The PDK used here is IHP SG13G2 with a modified .lib file: the timing, capacitance and power values were changed, while the .lef, .gds and wire RC files are unchanged. All results below are for the modified .lib, and differ from what the original PDK gives.

### src/rtl/pipeline_ctrl_fsm_pkg.sv
// Shared types and constants for the pipeline hazard/stall controller.
package pipe_ctrl_pkg;

    typedef enum logic {
        RUN     = 1'b0,
        MD_WAIT = 1'b1
    } ctrl_state_e;

    localparam int MD_TIMEOUT_DEF = 64;

endpackage

### src/rtl/pipeline_ctrl_fsm_if.sv
// Hazard-unit bundle: pipeline status in, stall/flush controls out.
interface pipeline_ctrl_fsm_if #(
    parameter int CNT_W = 32
);
    logic [4:0]       Rs1D;
    logic [4:0]       Rs2D;
    logic [4:0]       RdE;
    logic             MemReadE;
    logic             PCSelectE;
    logic             MulDivE;
    logic             MdDone;
    logic             StallF;
    logic             StallD;
    logic             StallE;
    logic             FlushD;
    logic             FlushE;
    logic             FlushM;
    logic             MdStart;
    logic             MdTimeout;
    logic [CNT_W-1:0] StallCount;

    modport master (
        output Rs1D, Rs2D, RdE, MemReadE, PCSelectE, MulDivE, MdDone,
        input  StallF, StallD, StallE, FlushD, FlushE, FlushM,
        input  MdStart, MdTimeout, StallCount
    );

    modport slave (
        input  Rs1D, Rs2D, RdE, MemReadE, PCSelectE, MulDivE, MdDone,
        output StallF, StallD, StallE, FlushD, FlushE, FlushM,
        output MdStart, MdTimeout, StallCount
    );
endinterface

### src/rtl/pipeline_ctrl_fsm_sat_counter.sv
// Saturating up-counter used for stall performance accounting.
module sat_counter #(
    parameter int W = 32
) (
    input  logic         clk,
    input  logic         reset,
    input  logic         i_inc,
    output logic [W-1:0] o_count
);
    logic [W-1:0] r_count;

    always_ff @(posedge clk) begin
        if (reset) begin
            r_count <= '0;
        end else if (i_inc && (r_count != {W{1'b1}})) begin
            r_count <= r_count + 1'b1;
        end
    end

    assign o_count = r_count;
endmodule

### src/rtl/pipeline_ctrl_fsm.sv
// Pipeline stall/flush controller with mul/div wait FSM and watchdog.
// Optional stall counter enabled by STALL_PERF_CNT_EN.
module pipeline_ctrl_fsm
    import pipe_ctrl_pkg::*;
#(
    parameter int MD_TIMEOUT = MD_TIMEOUT_DEF,
    parameter int CNT_W      = 32
) (
    input logic                clk,
    input logic                reset,
    pipeline_ctrl_fsm_if.slave bus
);
    localparam int WD_W = (MD_TIMEOUT > 1) ? $clog2(MD_TIMEOUT) : 1;
    localparam logic [WD_W-1:0] WD_LAST = WD_W'(MD_TIMEOUT - 1);

    ctrl_state_e     r_state;
    ctrl_state_e     w_next_state;
    logic [WD_W-1:0] r_wd;
    logic [WD_W-1:0] w_wd_next;
    logic            w_load_use;
    logic            w_stall_f;
    logic            w_stall_d;
    logic            w_stall_e;
    logic            w_flush_d;
    logic            w_flush_e;
    logic            w_flush_m;
    logic            w_md_start;
    logic            w_md_timeout;

    assign w_load_use = bus.MemReadE && (bus.RdE != 5'd0) &&
                        ((bus.RdE == bus.Rs1D) || (bus.RdE == bus.Rs2D));

    always_ff @(posedge clk) begin
        if (reset) begin
            r_state <= RUN;
            r_wd    <= '0;
        end else begin
            r_state <= w_next_state;
            r_wd    <= w_wd_next;
        end
    end

    always_comb begin
        w_next_state = r_state;
        w_wd_next    = r_wd;
        w_stall_f    = 1'b0;
        w_stall_d    = 1'b0;
        w_stall_e    = 1'b0;
        w_flush_d    = 1'b0;
        w_flush_e    = 1'b0;
        w_flush_m    = 1'b0;
        w_md_start   = 1'b0;
        w_md_timeout = 1'b0;
        unique case (r_state)
            RUN: begin
                if (bus.MulDivE) begin
                    w_md_start   = 1'b1;
                    w_stall_f    = 1'b1;
                    w_stall_d    = 1'b1;
                    w_stall_e    = 1'b1;
                    w_flush_m    = 1'b1;
                    w_next_state = MD_WAIT;
                    w_wd_next    = '0;
                end else if (bus.PCSelectE) begin
                    w_flush_d = 1'b1;
                    w_flush_e = 1'b1;
                end else if (w_load_use) begin
                    w_stall_f = 1'b1;
                    w_stall_d = 1'b1;
                    w_flush_e = 1'b1;
                end
            end
            MD_WAIT: begin
                if (bus.MdDone) begin
                    w_next_state = RUN;
                    w_wd_next    = '0;
                end else if (r_wd == WD_LAST) begin
                    w_md_timeout = 1'b1;
                    w_next_state = RUN;
                    w_wd_next    = '0;
                end else begin
                    w_stall_f = 1'b1;
                    w_stall_d = 1'b1;
                    w_stall_e = 1'b1;
                    w_flush_m = 1'b1;
                    w_wd_next = r_wd + 1'b1;
                end
            end
            default: begin
                w_next_state = RUN;
                w_wd_next    = '0;
            end
        endcase
        // Reset forces quiet outputs, so an abandoned wait never reports a timeout
        if (reset) begin
            w_stall_f    = 1'b0;
            w_stall_d    = 1'b0;
            w_stall_e    = 1'b0;
            w_flush_d    = 1'b0;
            w_flush_e    = 1'b0;
            w_flush_m    = 1'b0;
            w_md_start   = 1'b0;
            w_md_timeout = 1'b0;
        end
    end

    assign bus.StallF    = w_stall_f;
    assign bus.StallD    = w_stall_d;
    assign bus.StallE    = w_stall_e;
    assign bus.FlushD    = w_flush_d;
    assign bus.FlushE    = w_flush_e;
    assign bus.FlushM    = w_flush_m;
    assign bus.MdStart   = w_md_start;
    assign bus.MdTimeout = w_md_timeout;

`ifdef STALL_PERF_CNT_EN
    sat_counter #(
        .W (CNT_W)
    ) u_stall_cnt (
        .clk     (clk),
        .reset   (reset),
        .i_inc   (w_stall_f),
        .o_count (bus.StallCount)
    );
`else
    assign bus.StallCount = {CNT_W{1'b0}};
`endif
endmodule
### src/flat_wrapper.sv
// flat-port wrapper written by rule: the top's interface ports become plain ports
module pipeline_ctrl_fsm_flat import pipe_ctrl_pkg::*;
#(
    parameter int MD_TIMEOUT = MD_TIMEOUT_DEF,
    parameter int CNT_W      = 32
)
  (clk, reset, bus_Rs1D, bus_Rs2D, bus_RdE, bus_MemReadE, bus_PCSelectE, bus_MulDivE, bus_MdDone, bus_StallF, bus_StallD, bus_StallE, bus_FlushD, bus_FlushE, bus_FlushM, bus_MdStart, bus_MdTimeout, bus_StallCount);
  pipeline_ctrl_fsm_if #(.CNT_W(CNT_W)) bus_i ();
  input logic clk;
  input logic reset;
  input wire logic [$bits(bus_i.Rs1D)-1:0] bus_Rs1D;
  input wire logic [$bits(bus_i.Rs2D)-1:0] bus_Rs2D;
  input wire logic [$bits(bus_i.RdE)-1:0] bus_RdE;
  input wire logic [$bits(bus_i.MemReadE)-1:0] bus_MemReadE;
  input wire logic [$bits(bus_i.PCSelectE)-1:0] bus_PCSelectE;
  input wire logic [$bits(bus_i.MulDivE)-1:0] bus_MulDivE;
  input wire logic [$bits(bus_i.MdDone)-1:0] bus_MdDone;
  output wire logic [$bits(bus_i.StallF)-1:0] bus_StallF;
  output wire logic [$bits(bus_i.StallD)-1:0] bus_StallD;
  output wire logic [$bits(bus_i.StallE)-1:0] bus_StallE;
  output wire logic [$bits(bus_i.FlushD)-1:0] bus_FlushD;
  output wire logic [$bits(bus_i.FlushE)-1:0] bus_FlushE;
  output wire logic [$bits(bus_i.FlushM)-1:0] bus_FlushM;
  output wire logic [$bits(bus_i.MdStart)-1:0] bus_MdStart;
  output wire logic [$bits(bus_i.MdTimeout)-1:0] bus_MdTimeout;
  output wire logic [$bits(bus_i.StallCount)-1:0] bus_StallCount;
  assign bus_i.Rs1D = bus_Rs1D;
  assign bus_i.Rs2D = bus_Rs2D;
  assign bus_i.RdE = bus_RdE;
  assign bus_i.MemReadE = bus_MemReadE;
  assign bus_i.PCSelectE = bus_PCSelectE;
  assign bus_i.MulDivE = bus_MulDivE;
  assign bus_i.MdDone = bus_MdDone;
  assign bus_StallF = bus_i.StallF;
  assign bus_StallD = bus_i.StallD;
  assign bus_StallE = bus_i.StallE;
  assign bus_FlushD = bus_i.FlushD;
  assign bus_FlushE = bus_i.FlushE;
  assign bus_FlushM = bus_i.FlushM;
  assign bus_MdStart = bus_i.MdStart;
  assign bus_MdTimeout = bus_i.MdTimeout;
  assign bus_StallCount = bus_i.StallCount;
  pipeline_ctrl_fsm #(.MD_TIMEOUT(MD_TIMEOUT), .CNT_W(CNT_W)) u_core (.clk(clk), .reset(reset), .bus(bus_i));
endmodule
### config.mk
export PLATFORM = ihp-sg13g2
export DESIGN_NAME = pipeline_ctrl_fsm_flat
export DESIGN_NICKNAME = d
export VERILOG_FILES = /design/src/rtl/pipeline_ctrl_fsm_pkg.sv /design/src/rtl/pipeline_ctrl_fsm_if.sv /design/src/rtl/pipeline_ctrl_fsm_sat_counter.sv /design/src/rtl/pipeline_ctrl_fsm.sv /design/src/flat_wrapper.sv
export SDC_FILE = /design/constraint.sdc
export NUM_CORES = 1
export LEC_CHECK = 0
export ABC_AREA = 1
export BUFFER_PORTS_ARGS = -buffer_cell sg13g2_buf_4
export CORE_MARGIN = 20
export CORE_UTILIZATION = 35
export CTS_CLUSTER_SIZE = 5
export DETAILED_ROUTE_END_ITERATION = 16
export LIB_FILES = /design/modified/sg13g2_stdcell_typ_1p20V_25C.lib
export PLACE_DENSITY_LB_ADDON = 0.12
export SLEW_MARGIN = 20
export SYNTH_ARGS = -nofsm -noshare
export SYNTH_HDL_FRONTEND = slang
export SYNTH_HIERARCHICAL = 1
export SYNTH_SLANG_ARGS = --single-unit
### constraint.sdc
create_clock -name clk -period 4.2 [get_ports clk]
set_clock_uncertainty 0.15 [all_clocks]
set_input_delay 0.42 -clock clk [delete_from_list [all_inputs] [get_ports clk]]
set_output_delay 0.42 -clock clk [all_outputs]
set_load 0.005 [all_outputs]
### ihp-sg13g2_excerpts/config.mk
# From ihp-sg13g2/config.mk (excerpt)
# A value set with ?= is a default, which the design's own settings replace.
export DONT_USE_CELLS += \
sg13g2_lgcp_1 \
sg13g2_sighold \
sg13g2_slgcp_1 \
sg13g2_dfrbp_2
export CORE_MARGIN ?= 17.5
export PLACE_DENSITY ?= 0.65
export MIN_ROUTING_LAYER    ?= Metal2
export MAX_ROUTING_LAYER    ?= Metal5
### ihp-sg13g2_excerpts/tech.lef
# From ihp-sg13g2/lef/sg13g2_tech.lef (excerpt)
LAYER Metal1
  TYPE ROUTING ;
  DIRECTION HORIZONTAL ;
  PITCH 0.42 ;
  WIDTH 0.16 ;
END Metal1
LAYER Metal2
  TYPE ROUTING ;
  DIRECTION VERTICAL ;
  PITCH 0.48 ;
  WIDTH 0.20 ;
END Metal2
LAYER Metal3
  TYPE ROUTING ;
  DIRECTION HORIZONTAL ;
  PITCH 0.42 ;
  WIDTH 0.20 ;
END Metal3
LAYER Metal4
  TYPE ROUTING ;
  DIRECTION VERTICAL ;
  PITCH 0.48 ;
  WIDTH 0.20 ;
END Metal4
LAYER Metal5
  TYPE ROUTING ;
  DIRECTION HORIZONTAL ;
  PITCH 0.42 ;
  WIDTH 0.20 ;
END Metal5
# From ihp-sg13g2/lef/sg13g2_stdcell.lef (excerpt)
SITE CoreSite
  CLASS CORE ;
  SIZE 0.48 BY 3.78 ;
END CoreSite
### ihp-sg13g2_excerpts/setRC.tcl
# From ihp-sg13g2/setRC.tcl (excerpt)
# kohm/um and pF/um, for estimates until the routed wires are extracted.
set_layer_rc -layer Metal2 -resistance 2.53519E-03 -capacitance 1.69121E-04
set_layer_rc -layer Metal3 -resistance 1.54329E-03 -capacitance 1.82832E-04
set_layer_rc -layer Metal4 -resistance 6.31424E-04 -capacitance 1.66454E-04
set_layer_rc -layer Metal5 -resistance 6.84051E-04 -capacitance 8.57431E-05
set_wire_rc -signal -resistance 2.07259E-03 -capacitance 1.73072E-04
set_wire_rc -clock -resistance 2.48603E-03 -capacitance 1.44812E-04
### ihp-sg13g2_excerpts/modified/cells.lib
/* Modified .lib (not the original IHP SG13G2 values) */
/* Excerpt of the modified library that the flow read. It holds, for a selection of cell families,
   the type with the most total area after synthesis of the first run. It also covers part of the
   worst setup path after synthesis of the first run. Some of that path's arcs have their delay
   table, with only the index points near the path's slews and loads. Of an arc's conditions, only
   those that set its delay on the path are kept. The other tables are samples, cut to their first
   index points. Other cells, attributes and tables are omitted. */
/* /design/modified/sg13g2_stdcell_typ_1p20V_25C.lib (modified) */
library (sg13g2_stdcell_typ_1p20V_25C) {
  delay_model : table_lookup;
  capacitive_load_unit (1,pf);
  leakage_power_unit : "1pW";
  time_unit : "1ns";
  voltage_unit : "1V";
  nom_voltage : 1.2;
  power_lut_template (POWER_7x7ds1) {
    variable_1 : input_transition_time;
    variable_2 : total_output_net_capacitance;
  }
  lu_table_template (TIMING_DELAY_7x7ds1) {
    variable_1 : input_net_transition;
    variable_2 : total_output_net_capacitance;
  }
  power_lut_template (passive_POWER_7x1ds1) {
    variable_1 : input_transition_time;
  }
  cell (sg13g2_a21oi_1) {
    area : 9.072;
    cell_leakage_power : 121.346;
    pin (Y) {
      direction : "output";
      function : "!((A1*A2)+B1)";
      internal_power () {
        related_pin : "B1";
        rise_power (POWER_7x7ds1) {
          index_1 ("0.0186, 0.0966, 0.174");
          index_2 ("0.001, 0.0234");
          values ( \
            "0.00205045, 0.00245955", \
            "0.0019961, 0.00223201", \
            "0.0021369, 0.00216202" \
          );
        }
      }
    }
    pin (A1) {
      direction : "input";
      capacitance : 0.00268239;
    }
    pin (A2) {
      direction : "input";
      capacitance : 0.00271405;
    }
    pin (B1) {
      direction : "input";
      capacitance : 0.00256168;
    }
  }
  cell (sg13g2_a21oi_2) {
    area : 14.5152;
    pin (Y) {
      direction : "output";
      function : "!((A1*A2)+B1)";
      timing () {
        related_pin : "B1";
        timing_sense : negative_unate;
        timing_type : combinational;
        when : "(A1 * !A2)";
        cell_rise (TIMING_DELAY_7x7ds1) {
          index_1 ("0.0186, 0.0966");
          index_2 ("0.001, 0.0468");
          values ( \
            "0.0393952, 0.173654", \
            "0.0647332, 0.208185" \
          );
        }
      }
    }
    pin (A1) {
      direction : "input";
      capacitance : 0.00517361;
    }
    pin (A2) {
      direction : "input";
      capacitance : 0.00541145;
    }
    pin (B1) {
      direction : "input";
      capacitance : 0.0050197;
    }
  }
  cell (sg13g2_buf_1) {
    area : 7.2576;
    cell_leakage_power : 126.865;
    pin (X) {
      direction : "output";
      function : "A";
      timing () {
        related_pin : "A";
        timing_sense : positive_unate;
        timing_type : combinational;
        cell_fall (TIMING_DELAY_7x7ds1) {
          index_1 ("0.0186, 0.0966");
          index_2 ("0.001, 0.0234");
          values ( \
            "0.062184, 0.127311", \
            "0.100868, 0.16772" \
          );
        }
      }
      internal_power () {
        related_pin : "A";
        rise_power (POWER_7x7ds1) {
          index_1 ("0.0186, 0.0966");
          index_2 ("0.001, 0.0234");
          values ( \
            "0.00680016, 0.00728806", \
            "0.00647723, 0.00687714" \
          );
        }
      }
    }
    pin (A) {
      direction : "input";
      capacitance : 0.00258026;
    }
  }
  cell (sg13g2_dfrbpq_1) {
    area : 48.9888;
    cell_leakage_power : 566.673;
    pin (Q) {
      direction : "output";
      function : "IQ";
      timing () {
        related_pin : "CLK";
        timing_sense : non_unate;
        timing_type : rising_edge;
        cell_rise (TIMING_DELAY_7x7ds1) {
          index_1 ("0.0186, 0.0966, 0.174");
          index_2 ("0.001, 0.0234");
          values ( \
            "0.278235, 0.39437", \
            "0.345112, 0.46227", \
            "0.390803, 0.507745" \
          );
        }
      }
    }
    pin (CLK) {
      direction : "input";
      capacitance : 0.00235423;
      internal_power () {
        rise_power (passive_POWER_7x1ds1) {
          index_1 ("0.0186, 0.0966, 0.174");
          values ( \
            "0.00850604, 0.00820859, 0.00822891" \
          );
        }
      }
    }
    pin (D) {
      direction : "input";
      capacitance : 0.00120668;
    }
    pin (RESET_B) {
      direction : "input";
      capacitance : 0.00432366;
    }
    ff (IQ,IQN) {
      clear : "RESET_B'";
      clocked_on : "CLK";
      next_state : "D";
    }
  }
  cell (sg13g2_inv_1) {
    area : 5.4432;
    cell_leakage_power : 61.1131;
    pin (Y) {
      direction : "output";
      function : "!(A)";
    }
    pin (A) {
      direction : "input";
      capacitance : 0.00252336;
    }
  }
  cell (sg13g2_inv_2) {
    area : 7.2576;
    pin (Y) {
      direction : "output";
      function : "!(A)";
      timing () {
        related_pin : "A";
        timing_sense : negative_unate;
        timing_type : combinational;
        cell_fall (TIMING_DELAY_7x7ds1) {
          index_1 ("0.0186, 0.0966");
          index_2 ("0.001, 0.0468");
          values ( \
            "0.0254351, 0.10535", \
            "0.0503006, 0.172356" \
          );
        }
      }
    }
    pin (A) {
      direction : "input";
      capacitance : 0.00499389;
    }
  }
  cell (sg13g2_nand2_1) {
    area : 7.2576;
    cell_leakage_power : 97.4947;
    pin (Y) {
      direction : "output";
      function : "!(A*B)";
    }
    pin (A) {
      direction : "input";
      capacitance : 0.00328996;
    }
    pin (B) {
      direction : "input";
      capacitance : 0.00339506;
    }
  }
  cell (sg13g2_nand2_2) {
    area : 10.8864;
    pin (Y) {
      direction : "output";
      function : "!(A*B)";
      timing () {
        related_pin : "A";
        timing_sense : negative_unate;
        timing_type : combinational;
        cell_fall (TIMING_DELAY_7x7ds1) {
          index_1 ("0.0966, 0.174");
          index_2 ("0.001, 0.0468");
          values ( \
            "0.059857, 0.208959", \
            "0.0743651, 0.253187" \
          );
        }
      }
    }
    pin (A) {
      direction : "input";
      capacitance : 0.00637445;
    }
    pin (B) {
      direction : "input";
      capacitance : 0.00651297;
    }
  }
  cell (sg13g2_nor2_1) {
    area : 7.2576;
    cell_leakage_power : 100.337;
    pin (Y) {
      direction : "output";
      function : "!(A+B)";
    }
    pin (A) {
      direction : "input";
      capacitance : 0.00243254;
    }
    pin (B) {
      direction : "input";
      capacitance : 0.00233525;
    }
  }
  cell (sg13g2_nor2b_2) {
    area : 12.7008;
    pin (Y) {
      direction : "output";
      function : "!(A+!B_N)";
      timing () {
        related_pin : "A";
        timing_sense : negative_unate;
        timing_type : combinational;
        cell_rise (TIMING_DELAY_7x7ds1) {
          index_1 ("0.0186, 0.0966");
          index_2 ("0.001, 0.0468, 0.078");
          values ( \
            "0.0439323, 0.238693, 0.367642", \
            "0.0733666, 0.289207, 0.418357" \
          );
        }
      }
    }
    pin (A) {
      direction : "input";
      capacitance : 0.00453732;
    }
    pin (B_N) {
      direction : "input";
      capacitance : 0.00214438;
    }
  }
  cell (sg13g2_o21ai_1) {
    area : 9.072;
    cell_leakage_power : 83.5824;
    pin (Y) {
      direction : "output";
      function : "!((A1+A2)*B1)";
      timing () {
        related_pin : "A2";
        timing_sense : negative_unate;
        timing_type : combinational;
        cell_rise (TIMING_DELAY_7x7ds1) {
          index_1 ("0.0966, 0.174");
          index_2 ("0.001, 0.0234, 0.039");
          values ( \
            "0.0896553, 0.257032, 0.36691", \
            "0.110713, 0.292531, 0.402856" \
          );
        }
      }
    }
    pin (A1) {
      direction : "input";
      capacitance : 0.0030344;
    }
    pin (A2) {
      direction : "input";
      capacitance : 0.00300654;
    }
    pin (B1) {
      direction : "input";
      capacitance : 0.00288867;
    }
  }
  cell (sg13g2_or3_1) {
    area : 12.7008;
    cell_leakage_power : 160.938;
    pin (X) {
      direction : "output";
      function : "(A+B+C)";
      timing () {
        related_pin : "A";
        timing_sense : positive_unate;
        timing_type : combinational;
        cell_rise (TIMING_DELAY_7x7ds1) {
          index_1 ("0.0186, 0.0966, 0.174");
          index_2 ("0.001, 0.0234");
          values ( \
            "0.0677842, 0.138807", \
            "0.110714, 0.182151", \
            "0.139901, 0.212484" \
          );
        }
      }
    }
    pin (A) {
      direction : "input";
      capacitance : 0.0022051;
    }
    pin (B) {
      direction : "input";
      capacitance : 0.00214849;
    }
    pin (C) {
      direction : "input";
      capacitance : 0.00204262;
    }
  }
  cell (sg13g2_tiehi) {
    area : 7.2576;
    cell_leakage_power : 42.3883;
    pin (L_HI) {
      direction : "output";
      function : "1";
    }
  }
  cell (sg13g2_xnor2_1) {
    area : 14.5152;
    cell_leakage_power : 259.04;
    pin (Y) {
      direction : "output";
      function : "!(A^B)";
      timing () {
        related_pin : "A";
        timing_sense : non_unate;
        timing_type : combinational;
        cell_rise (TIMING_DELAY_7x7ds1) {
          index_1 ("0.0186, 0.0966, 0.174");
          index_2 ("0.001, 0.0234, 0.039");
          values ( \
            "0.0630995, 0.216241, 0.320563", \
            "0.0950478, 0.253556, 0.3583", \
            "0.114895, 0.285786, 0.391434" \
          );
        }
      }
    }
    pin (A) {
      direction : "input";
      capacitance : 0.00466609;
    }
    pin (B) {
      direction : "input";
      capacitance : 0.0042233;
    }
  }
}
The following results are with the modified .lib, not the original.
-- After elaboration in Yosys (flattened, before gate mapping)
Cells that the tools add are included.
- add/subtract/negate cells: 1
- equality and inequality tests: 4
- mux-type cells: 28
- bitwise logic cells: 1
- reductions and logical operators: 4
- operators by type and width (kind ; count):
    two-way mux 1 bit ; 22
    two-way mux 6 bit ; 3
    one-hot mux 6 bit (2 select lines) ; 1
    equality test 5 bit ; 2
    adder 6 x 1 -> 6 bit, second input constant ; 1
    equality test 6 bit, second input constant ; 1
    nonzero test 5 bit ; 1
    one-hot mux 1 bit (2 select lines) ; 2
    logical AND 1 bit ; 2
    != test 2 bit, second input constant ; 1
    logical OR 1 bit ; 1
    NOT 1 bit ; 1
- bits in registers: 7
- bits of input ports: 21
- output and inout bits: 40
- logic and storage cells: 40

-- Longest topological paths before layout
Gate-level depths: netlist of the first run.
- depth in word-level cells: 8
- depth in mapped cells: 9
- mapped depth without buffers: 8

-- Worst setup path after synthesis of the first run
OpenSTA, ideal clock, no wires.
- path kind: reg-to-output
- from: register u_core.r_wd[0]
- to: output port bus_StallF
- cell stages (with the launch flop): 9
- arrival: 1.190 ns
- slack: 2.440 ns
- path buffers: 1
- data required time: 3.630 ns
- cell sequence: dfrbpq_1 nand2_2 nor2b_2 nand3_1 o21ai_1 nand2b_2 a21oi_2 inv_2 buf_1
- cells in the longest elaborated chain, start to end: 5
- RTL lines (item ; RTL line ; RTL):
    start: declaration ; pipeline_ctrl_fsm.sv:18 ; logic [WD_W-1:0] r_wd;
    start signal: assignment ; pipeline_ctrl_fsm.sv:39 ; r_wd <= w_wd_next;
    equality test 6 bit ; pipeline_ctrl_fsm.sv:77 ; end else if (r_wd == WD_LAST) begin
    two-way mux 1 bit (2 in series) ; -- ;
    one-hot mux 1 bit (2 select lines) ; -- ;
    two-way mux 1 bit ; -- ;
    end: declaration ; flat_wrapper.sv:18 ; output wire logic [$bits(bus_i.StallF)-1:0] bus_StallF;
Every way passes these cells.

-- Final worst setup path of the first run
- from: register u_core.r_wd[0]
- to: output port bus_StallD
- cells in the longest elaborated chain, start to end: 5
- RTL lines (item ; RTL line ; RTL):
    equality test 6 bit ; pipeline_ctrl_fsm.sv:77 ;
    two-way mux 1 bit ; pipeline_ctrl_fsm.sv:77 ;
    two-way mux 1 bit ; pipeline_ctrl_fsm.sv:74 ; if (bus.MdDone) begin
    one-hot mux 1 bit (2 select lines) ; pipeline_ctrl_fsm.sv:54 ; unique case (r_state)
    two-way mux 1 bit ; pipeline_ctrl_fsm.sv:95 ; if (reset) begin
    end: declaration ; flat_wrapper.sv:19 ; output wire logic [$bits(bus_i.StallD)-1:0] bus_StallD;
Every way passes these cells.

-- Use of the excerpt's cells after synthesis of the first run
- cells by type (library cell ; count ; area (µm²)):
    dfrbpq_1 ; 7 ; 342.9
    buf_1 ; 34 ; 246.8
    a21oi_1 ; 10 ; 90.7
    xnor2_1 ; 6 ; 87.1
    inv_1 ; 15 ; 81.6
    nor2_1 ; 11 ; 79.8
    nand2_1 ; 9 ; 65.3
    o21ai_1 ; 5 ; 45.4
    a21oi_2 ; 1 ; 14.5
    inv_2 ; 2 ; 14.5
    nor2b_2 ; 1 ; 12.7
    or3_1 ; 1 ; 12.7
    nand2_2 ; 1 ; 10.9
    tiehi ; 1 ; 7.3
    types not in the excerpt (9) ; 23 ; 244.9
    all cells ; 127 ; 1357.1

-- Cell delays on the worst setup path before layout of the first run
OpenSTA, ideal clock, no wires.
- path kind: reg-to-output
- launch clock arrival: 0.0000 ns
- arc by arc (library cell ; arc ; edges ; input slew (ns) ; load (pF) ; arc delay (ns)):
    dfrbpq_1 ; CLK->Q ; rise->rise ; 0.0000 ; 0.0158 ; 0.3388
    nand2_2 ; A->Y ; rise->fall ; 0.1316 ; 0.0069 ; 0.0873
    nor2b_2 ; A->Y ; fall->rise ; 0.0642 ; 0.0117 ; 0.1096
    nand3_1 ; A->Y ; rise->fall ; 0.1044 ; 0.0101 ; 0.1624
    o21ai_1 ; A2->Y ; fall->rise ; 0.1440 ; 0.0092 ; 0.1674
    nand2b_2 ; B->Y ; rise->fall ; 0.1440 ; 0.0137 ; 0.1150
    a21oi_2 ; B1->Y ; fall->rise ; 0.0894 ; 0.0051 ; 0.0751
    inv_2 ; A->Y ; rise->fall ; 0.0574 ; 0.0076 ; 0.0522
    buf_1 ; A->X ; fall->fall ; 0.0359 ; 0.0050 ; 0.0825
- arrival: 1.1903 ns
- data required time: 3.6300 ns
- slack: 2.4397 ns

The following results are with the modified .lib, not the original.
==> results of run 1 <==
## report_power, final
group          total, mW  internal [mW]  switching [mW]
Clock             0.0316         0.0175          0.0141
Combinational     0.0435         0.0230          0.0205
Sequential        0.0712         0.0705        0.000679
## cells by family after synthesis
logic type,Yosys count
compound gates,18
other cells,2
buf+inv,51
simple gates,38
xor+xnor,11
flops,7
## registers in the layout (all words and copies together) (netlist names)
name	count
u_core/r_state	1
u_core/r_wd	6
## synthesized netlist by cell type
cell type	count
inv_2	2
dfrbpq_1	7
nor4_1	1
buf_1	34
nand2_1	9
a22oi_1	2
tiehi	1
nand2b_1	3
nand2_2	1
xnor2_1	6
a21oi_1	10
nand2b_2	1
or3_1	1
xor2_1	5
inv_1	15
nor2b_2	1
o21ai_1	5
tielo	1
nor2b_1	3
nor3_1	3
a21oi_2	1
nor2_1	11
nand3_1	4
## how the worst min path moves through the flow
| stage | from | endpoint | slack (ns) | cells past startpoint |
|---|---|---|---|---|
| 3_3_place_gp | u_core/r_wd[2] | u_core/r_wd[2] | 0.32 | 2 |
| 5_1_grt | reset | u_core/r_wd[4] | 0.30 | 2 |
| 6_report | reset | u_core/r_wd[4] | 0.31 | 2 |
| 4_1_cts | reset | u_core/r_wd[4] | 0.30 | 2 |
| 3_5_place_dp | u_core/r_wd[2] | u_core/r_wd[2] | 0.31 | 2 |
| 2_1_floorplan | u_core/r_wd[2] | u_core/r_wd[2] | 0.28 | 2 |
## cell type report
cell class,count,area (sq um),area share
Clock inverter,1,5.44,0.00299
Tie cell,39,283,0.156
Sequential cell,7,343,0.189
Multi-Input combinational cell,67,657,0.361
Clock buffer,3,27.2,0.0150
Timing Repair Buffer,28,406,0.224
Inverter,17,96.2,0.0529
## per-stage QoR
step	util	setup slack, ns	std cells	hold WS [ns]	power (mW)
after floorplan	-	2.44	164	0.284	0.0981
after global placement	0.509	2.26	158	0.316	0.114
after detailed placement	0.509	2.26	158	0.311	0.114
after CTS	0.518	2.02	162	0.303	0.146
after global routing	0.518	1.87	162	0.299	0.155
final	0.518	2.01	162	0.305	0.146
## per-layer routing
| layer | GRT usage | up-vias |
|---|---|---|
| Metal1 | - | 395 |
| Metal2 | 0.0971 | 280 |
| Metal3 | 0.0841 | 2 |
| Metal4 | 0 | 0 |
| Metal5 | 0 | - |
==> reports/results.ini, run 1 <==
[worst_setup_path]
endpoint = bus_StallD
rr_startpoint = u_core/r_wd[0]
cp_cell_sequence = nand2_2 > nor2b_2 > nand3_1 > o21ai_1 > nand2b_2 > a21oi_2 > inv_2 > buf_4
reg2regPathDepth = 5
r2r_end = u_core/r_state
end_kind = output pin
slowest_stage = dfrbpq_1
cp-startpoint = u_core/r_wd[0]
arrival_ns = 1.62
crit_type = reg2out
r2r_slack_ns = 2.60
startpoint_type = flip-flop
path_max_fanout = 4
cp.required_ns = 3.63
critPathTopFamily = simple AND/OR/NAND/NOR gates
worst-path-stages = 8
crit_buf_inv = 2
slowest_delay_ns = 0.40

[clock_tree]
clk_path_buf_depth = 2
root_buffer = buf_2
clock-sinks = 7
cts_hold_buf = 0
htree_levels = 1
cts_tree = built
cts_setup_buffers = 0
cts_made_buffers = 3
clk_pin_slew_ns = 0.05
clk_latency_ns = 0.18
ctsResizeCount = 0

[pwr]
leakagePower_nw = 93.2
ir_drop_uv = 583
p_per_area_mw_per_mm2 = 80.5

[cells_and_area]
drive_gt1_frac = 0.228
syn_to_final_growth_pct = 34.0
fill_cells = 208
fin_area_sq_mm = 0.00182
num_antenna_cells = 0
mostFrequentLayoutCell = tielo
nets = 184
final_cell_mix = tielo (32), buf_4 (28), inv_1 (16)

[floorplan]
fp.dieArea_sq_mm = 0.0105
core_sq_mm = 0.00351
ios = 61
fp.dieW_um = 102
num_rows = 15
start_util = 0.387
die_y_um = 102
tap_cells = 0

[sta]
rsz0062_at_grt = false
worstMarginPinSlew_ns = 0.276
relSlewSlack = 0.890
setup_tns_ns = 0
maxSlewViolCount = 0
timing.final.crit_share = 0.522
finalHoldViolations = 0
max_freq_mhz = 456
finalSetupViolCount = 0
fin_crit_ns = 2.19
drv_fanout = 0

[grt]
grt_pass1_vias = 799
grt_remaining_overflow = 0
antenna_found_initial = 0
grt.total_usage = 0.0450
grt_max_degree = 7
grt_pass1_wl_um = 4980

[routing]
antenna_left = 0
viasPerCell = 4.18
via_count = 677
drtPass1Iterations = 3
dr_wl_metal3_um = 1680
route.top_layer_used = Metal4
drt-wirelength-per-cell_um = 19.9
wl_metal4_um = 13
drt_iter0_drc = 13
drc_errors = 0
drt_wl_total_um = 3220
wl_metal2_um = 1520

[placed_design]
hpwl_um = 2940
place_area_sq_mm = 0.00179
port_buffers = 28
globalplace.congestion = 0.562

[logic_synthesis]
syn_area_per_cell_sq_um = 10.7
ys_top_cells_by_area = dfrbpq_1 (25%), buf_1 (18%), a21oi_1 (6.7%)
yosys.area.top_type_share = 0.253
yosys.area_share.simple = 0.239
yosys.area.top_type = dfrbpq_1
ys_seq_area_frac = 0.253
synth_mux_area_frac = 0
synth-xor-area-share = 0.118
synth.distinct_cells = 23
synth_comb_area_leader = buffers and inverters
syn_inst = 127
syn_area_sq_mm = 0.00136
ys_ff_latch = 7
yosys_warnings = 4
synth_compound_area_frac = 0.127

[status]
status = finished clean

[job]
drv_cap = 0

[hold_path]
hold_path_class = in2reg

No activity file was read; power rests on OpenSTA's default activity.
==> run 2: changes to the inputs <==
==> constraint.sdc (replaced) <==
create_clock -name clk -period 2 [get_ports clk]
set_clock_uncertainty 0.15 [all_clocks]
set_input_delay 0.2 -clock clk [delete_from_list [all_inputs] [get_ports clk]]
set_output_delay 0.2 -clock clk [all_outputs]
set_load 0.005 [all_outputs]
The following results are with the modified .lib, not the original.
==> reports/results.ini, run 2 (synthesis gave the netlist of run 1 again) <==
[status]
status = finished clean

[routing]
drt_wl_total_um = 3310
antenna_left = 0
wl_metal2_um = 1580
via_count = 679
wl_metal4_um = 17
drtPass1Iterations = 2
drc_errors = 0
drt-wirelength-per-cell_um = 20.2
drt_iter0_drc = 14
route.top_layer_used = Metal4
dr_wl_metal3_um = 1720
viasPerCell = 4.14

[clock_tree]
clock-sinks = 7
htree_levels = 1
clk_pin_slew_ns = 0.06
cts_made_buffers = 3
cts_tree = built
clk_path_buf_depth = 2
clk_latency_ns = 0.18
cts_hold_buf = 0
root_buffer = buf_2

[floorplan]
ios = 61
start_util = 0.387
core_sq_mm = 0.00351
die_y_um = 102
tap_cells = 0
fp.dieArea_sq_mm = 0.0105
num_rows = 15
fp.dieW_um = 102

[sta]
finalHoldViolations = 0
fin_crit_ns = 1.88
finalSetupViolCount = 0
relSlewSlack = 0.880
max_freq_mhz = 533
maxSlewViolCount = 0
drv_fanout = 0
setup_tns_ns = 0
timing.final.crit_share = 0.939
setup_ws_ns = 0.122
worstMarginPinSlew_ns = 0.302
rsz0062_at_grt = false

[cells_and_area]
drive_gt1_frac = 0.244
mostFrequentLayoutCell = tielo
syn_to_final_growth_pct = 35.4
nets = 186
num_antenna_cells = 0
fill_cells = 217
final_cell_mix = tielo (32), buf_4 (28), inv_1 (15)
largest_registers = u_core/r_wd: 6 flops, u_core/r_state: 1 flops
regMostFlops = u_core/r_wd
largest_reg_flops = 6

[placed_design]
globalplace.congestion = 0.562
hpwl_um = 3010
port_buffers = 28
place_ws_ns = 0.316

[worst_setup_path]
crit_type = reg2out
arrival_ns = 1.53
path_max_fanout = 4
cp_cell_sequence = nand2_2 > nor2b_2 > nand3_1 > o21ai_1 > nand2b_2 > a21oi_2 > inv_2 > buf_4
slowest_delay_ns = 0.38
end_kind = output pin
startpoint_type = flip-flop
slowest_stage = dfrbpq_2
cp.required_ns = 1.65

[grt]
antenna_found_initial = 0
grt_pass1_vias = 795
grt_max_degree = 7
grt_remaining_overflow = 0
grt.total_usage = 0.0462
grt_pass1_wl_um = 5100

[pwr]
p_int_mw = 0.235
p_clk_frac = 0.221
combPwrFrac = 0.299
swShare = 0.247
leakagePower_nw = 92.2
ir_drop_uv = 805
p_per_area_mw_per_mm2 = 170
net-switching-power_mw = 0.0771
power_frac_seq = 0.480

[job]
drv_cap = 0

[hold_path]
hold_path_class = in2reg

==> run 2: changes by cell type in the layout (fill, tap and decap cells not counted), sizes merged <==
cell  before  now
buf       31   33
==> run 2: repair_timing <==
action | 4_1_cts | 5_1_grt
setup endpoints to repair | 0 | 3
setup buffers | 0 | 2
resized for setup | 0 | 2
==> run 2: final timing paths <==
kind	from	to	slack [ns]	cells after the start
worst max-delay path	u_core/r_wd[0]	bus_StallD	0.12	8
worst min-delay path	reset	u_core/r_wd[4]	0.06	2
worst max register to register	u_core/r_wd[0]	u_core/r_state	0.43	6
worst min register to register	u_core/r_wd[2]	u_core/r_wd[2]	0.35	2
==> run 2: area by class of cell <==
class                   instances  area (sq um)  area share
multi-input cells              67           657       0.357
repair buffers                 30           423       0.230
flip-flops and latches          7           345       0.188
tie cells                      39           283       0.154
inverters                      17          98.0      0.0533
clock buffers                   3          27.2      0.0148
clock inverters                 1          5.44     0.00296
==> run 2: worst max-delay path: cells and delay by family, from the launching register on <==
| family | cells | cell delay, ns |
|---|---|---|
| compound gates | 2 | 0.26 |
| buf+inv | 2 | 0.15 |
| simple gates | 4 | 0.54 |
| flops | 1 | 0.38 |
==> run 2: per-layer routing <==
layer,vias up,global-route usage
Metal1,400,-
Metal2,277,0.0994
Metal3,2,0.0865
Metal4,0,0
Metal5,-,0
==> run 2: stage by stage <==
stage	total power [mW]	cells	utilization	instance area, sq um	hold WS, ns
2_1_floorplan	0.206	164	-	1630	0.144
3_3_place_gp	0.238	158	0.509	1790	0.273
3_5_place_dp	0.239	158	0.509	1790	0.277
4_1_cts	0.306	162	0.518	1820	0.0670
5_1_grt	0.329	164	0.524	1840	0.0732
6_report	0.312	164	0.524	1840	0.0648
==> run 2: power groups by stage <==
stage	clock network [mW]	registers (mW)	logic, mW
2_1_floorplan	0	0.151	0.0546
3_3_place_gp	0	0.152	0.0862
3_5_place_dp	0	0.152	0.0875
4_1_cts	0.0690	0.149	0.0879
5_1_grt	0.0750	0.150	0.105
6_report	0.0689	0.150	0.0935
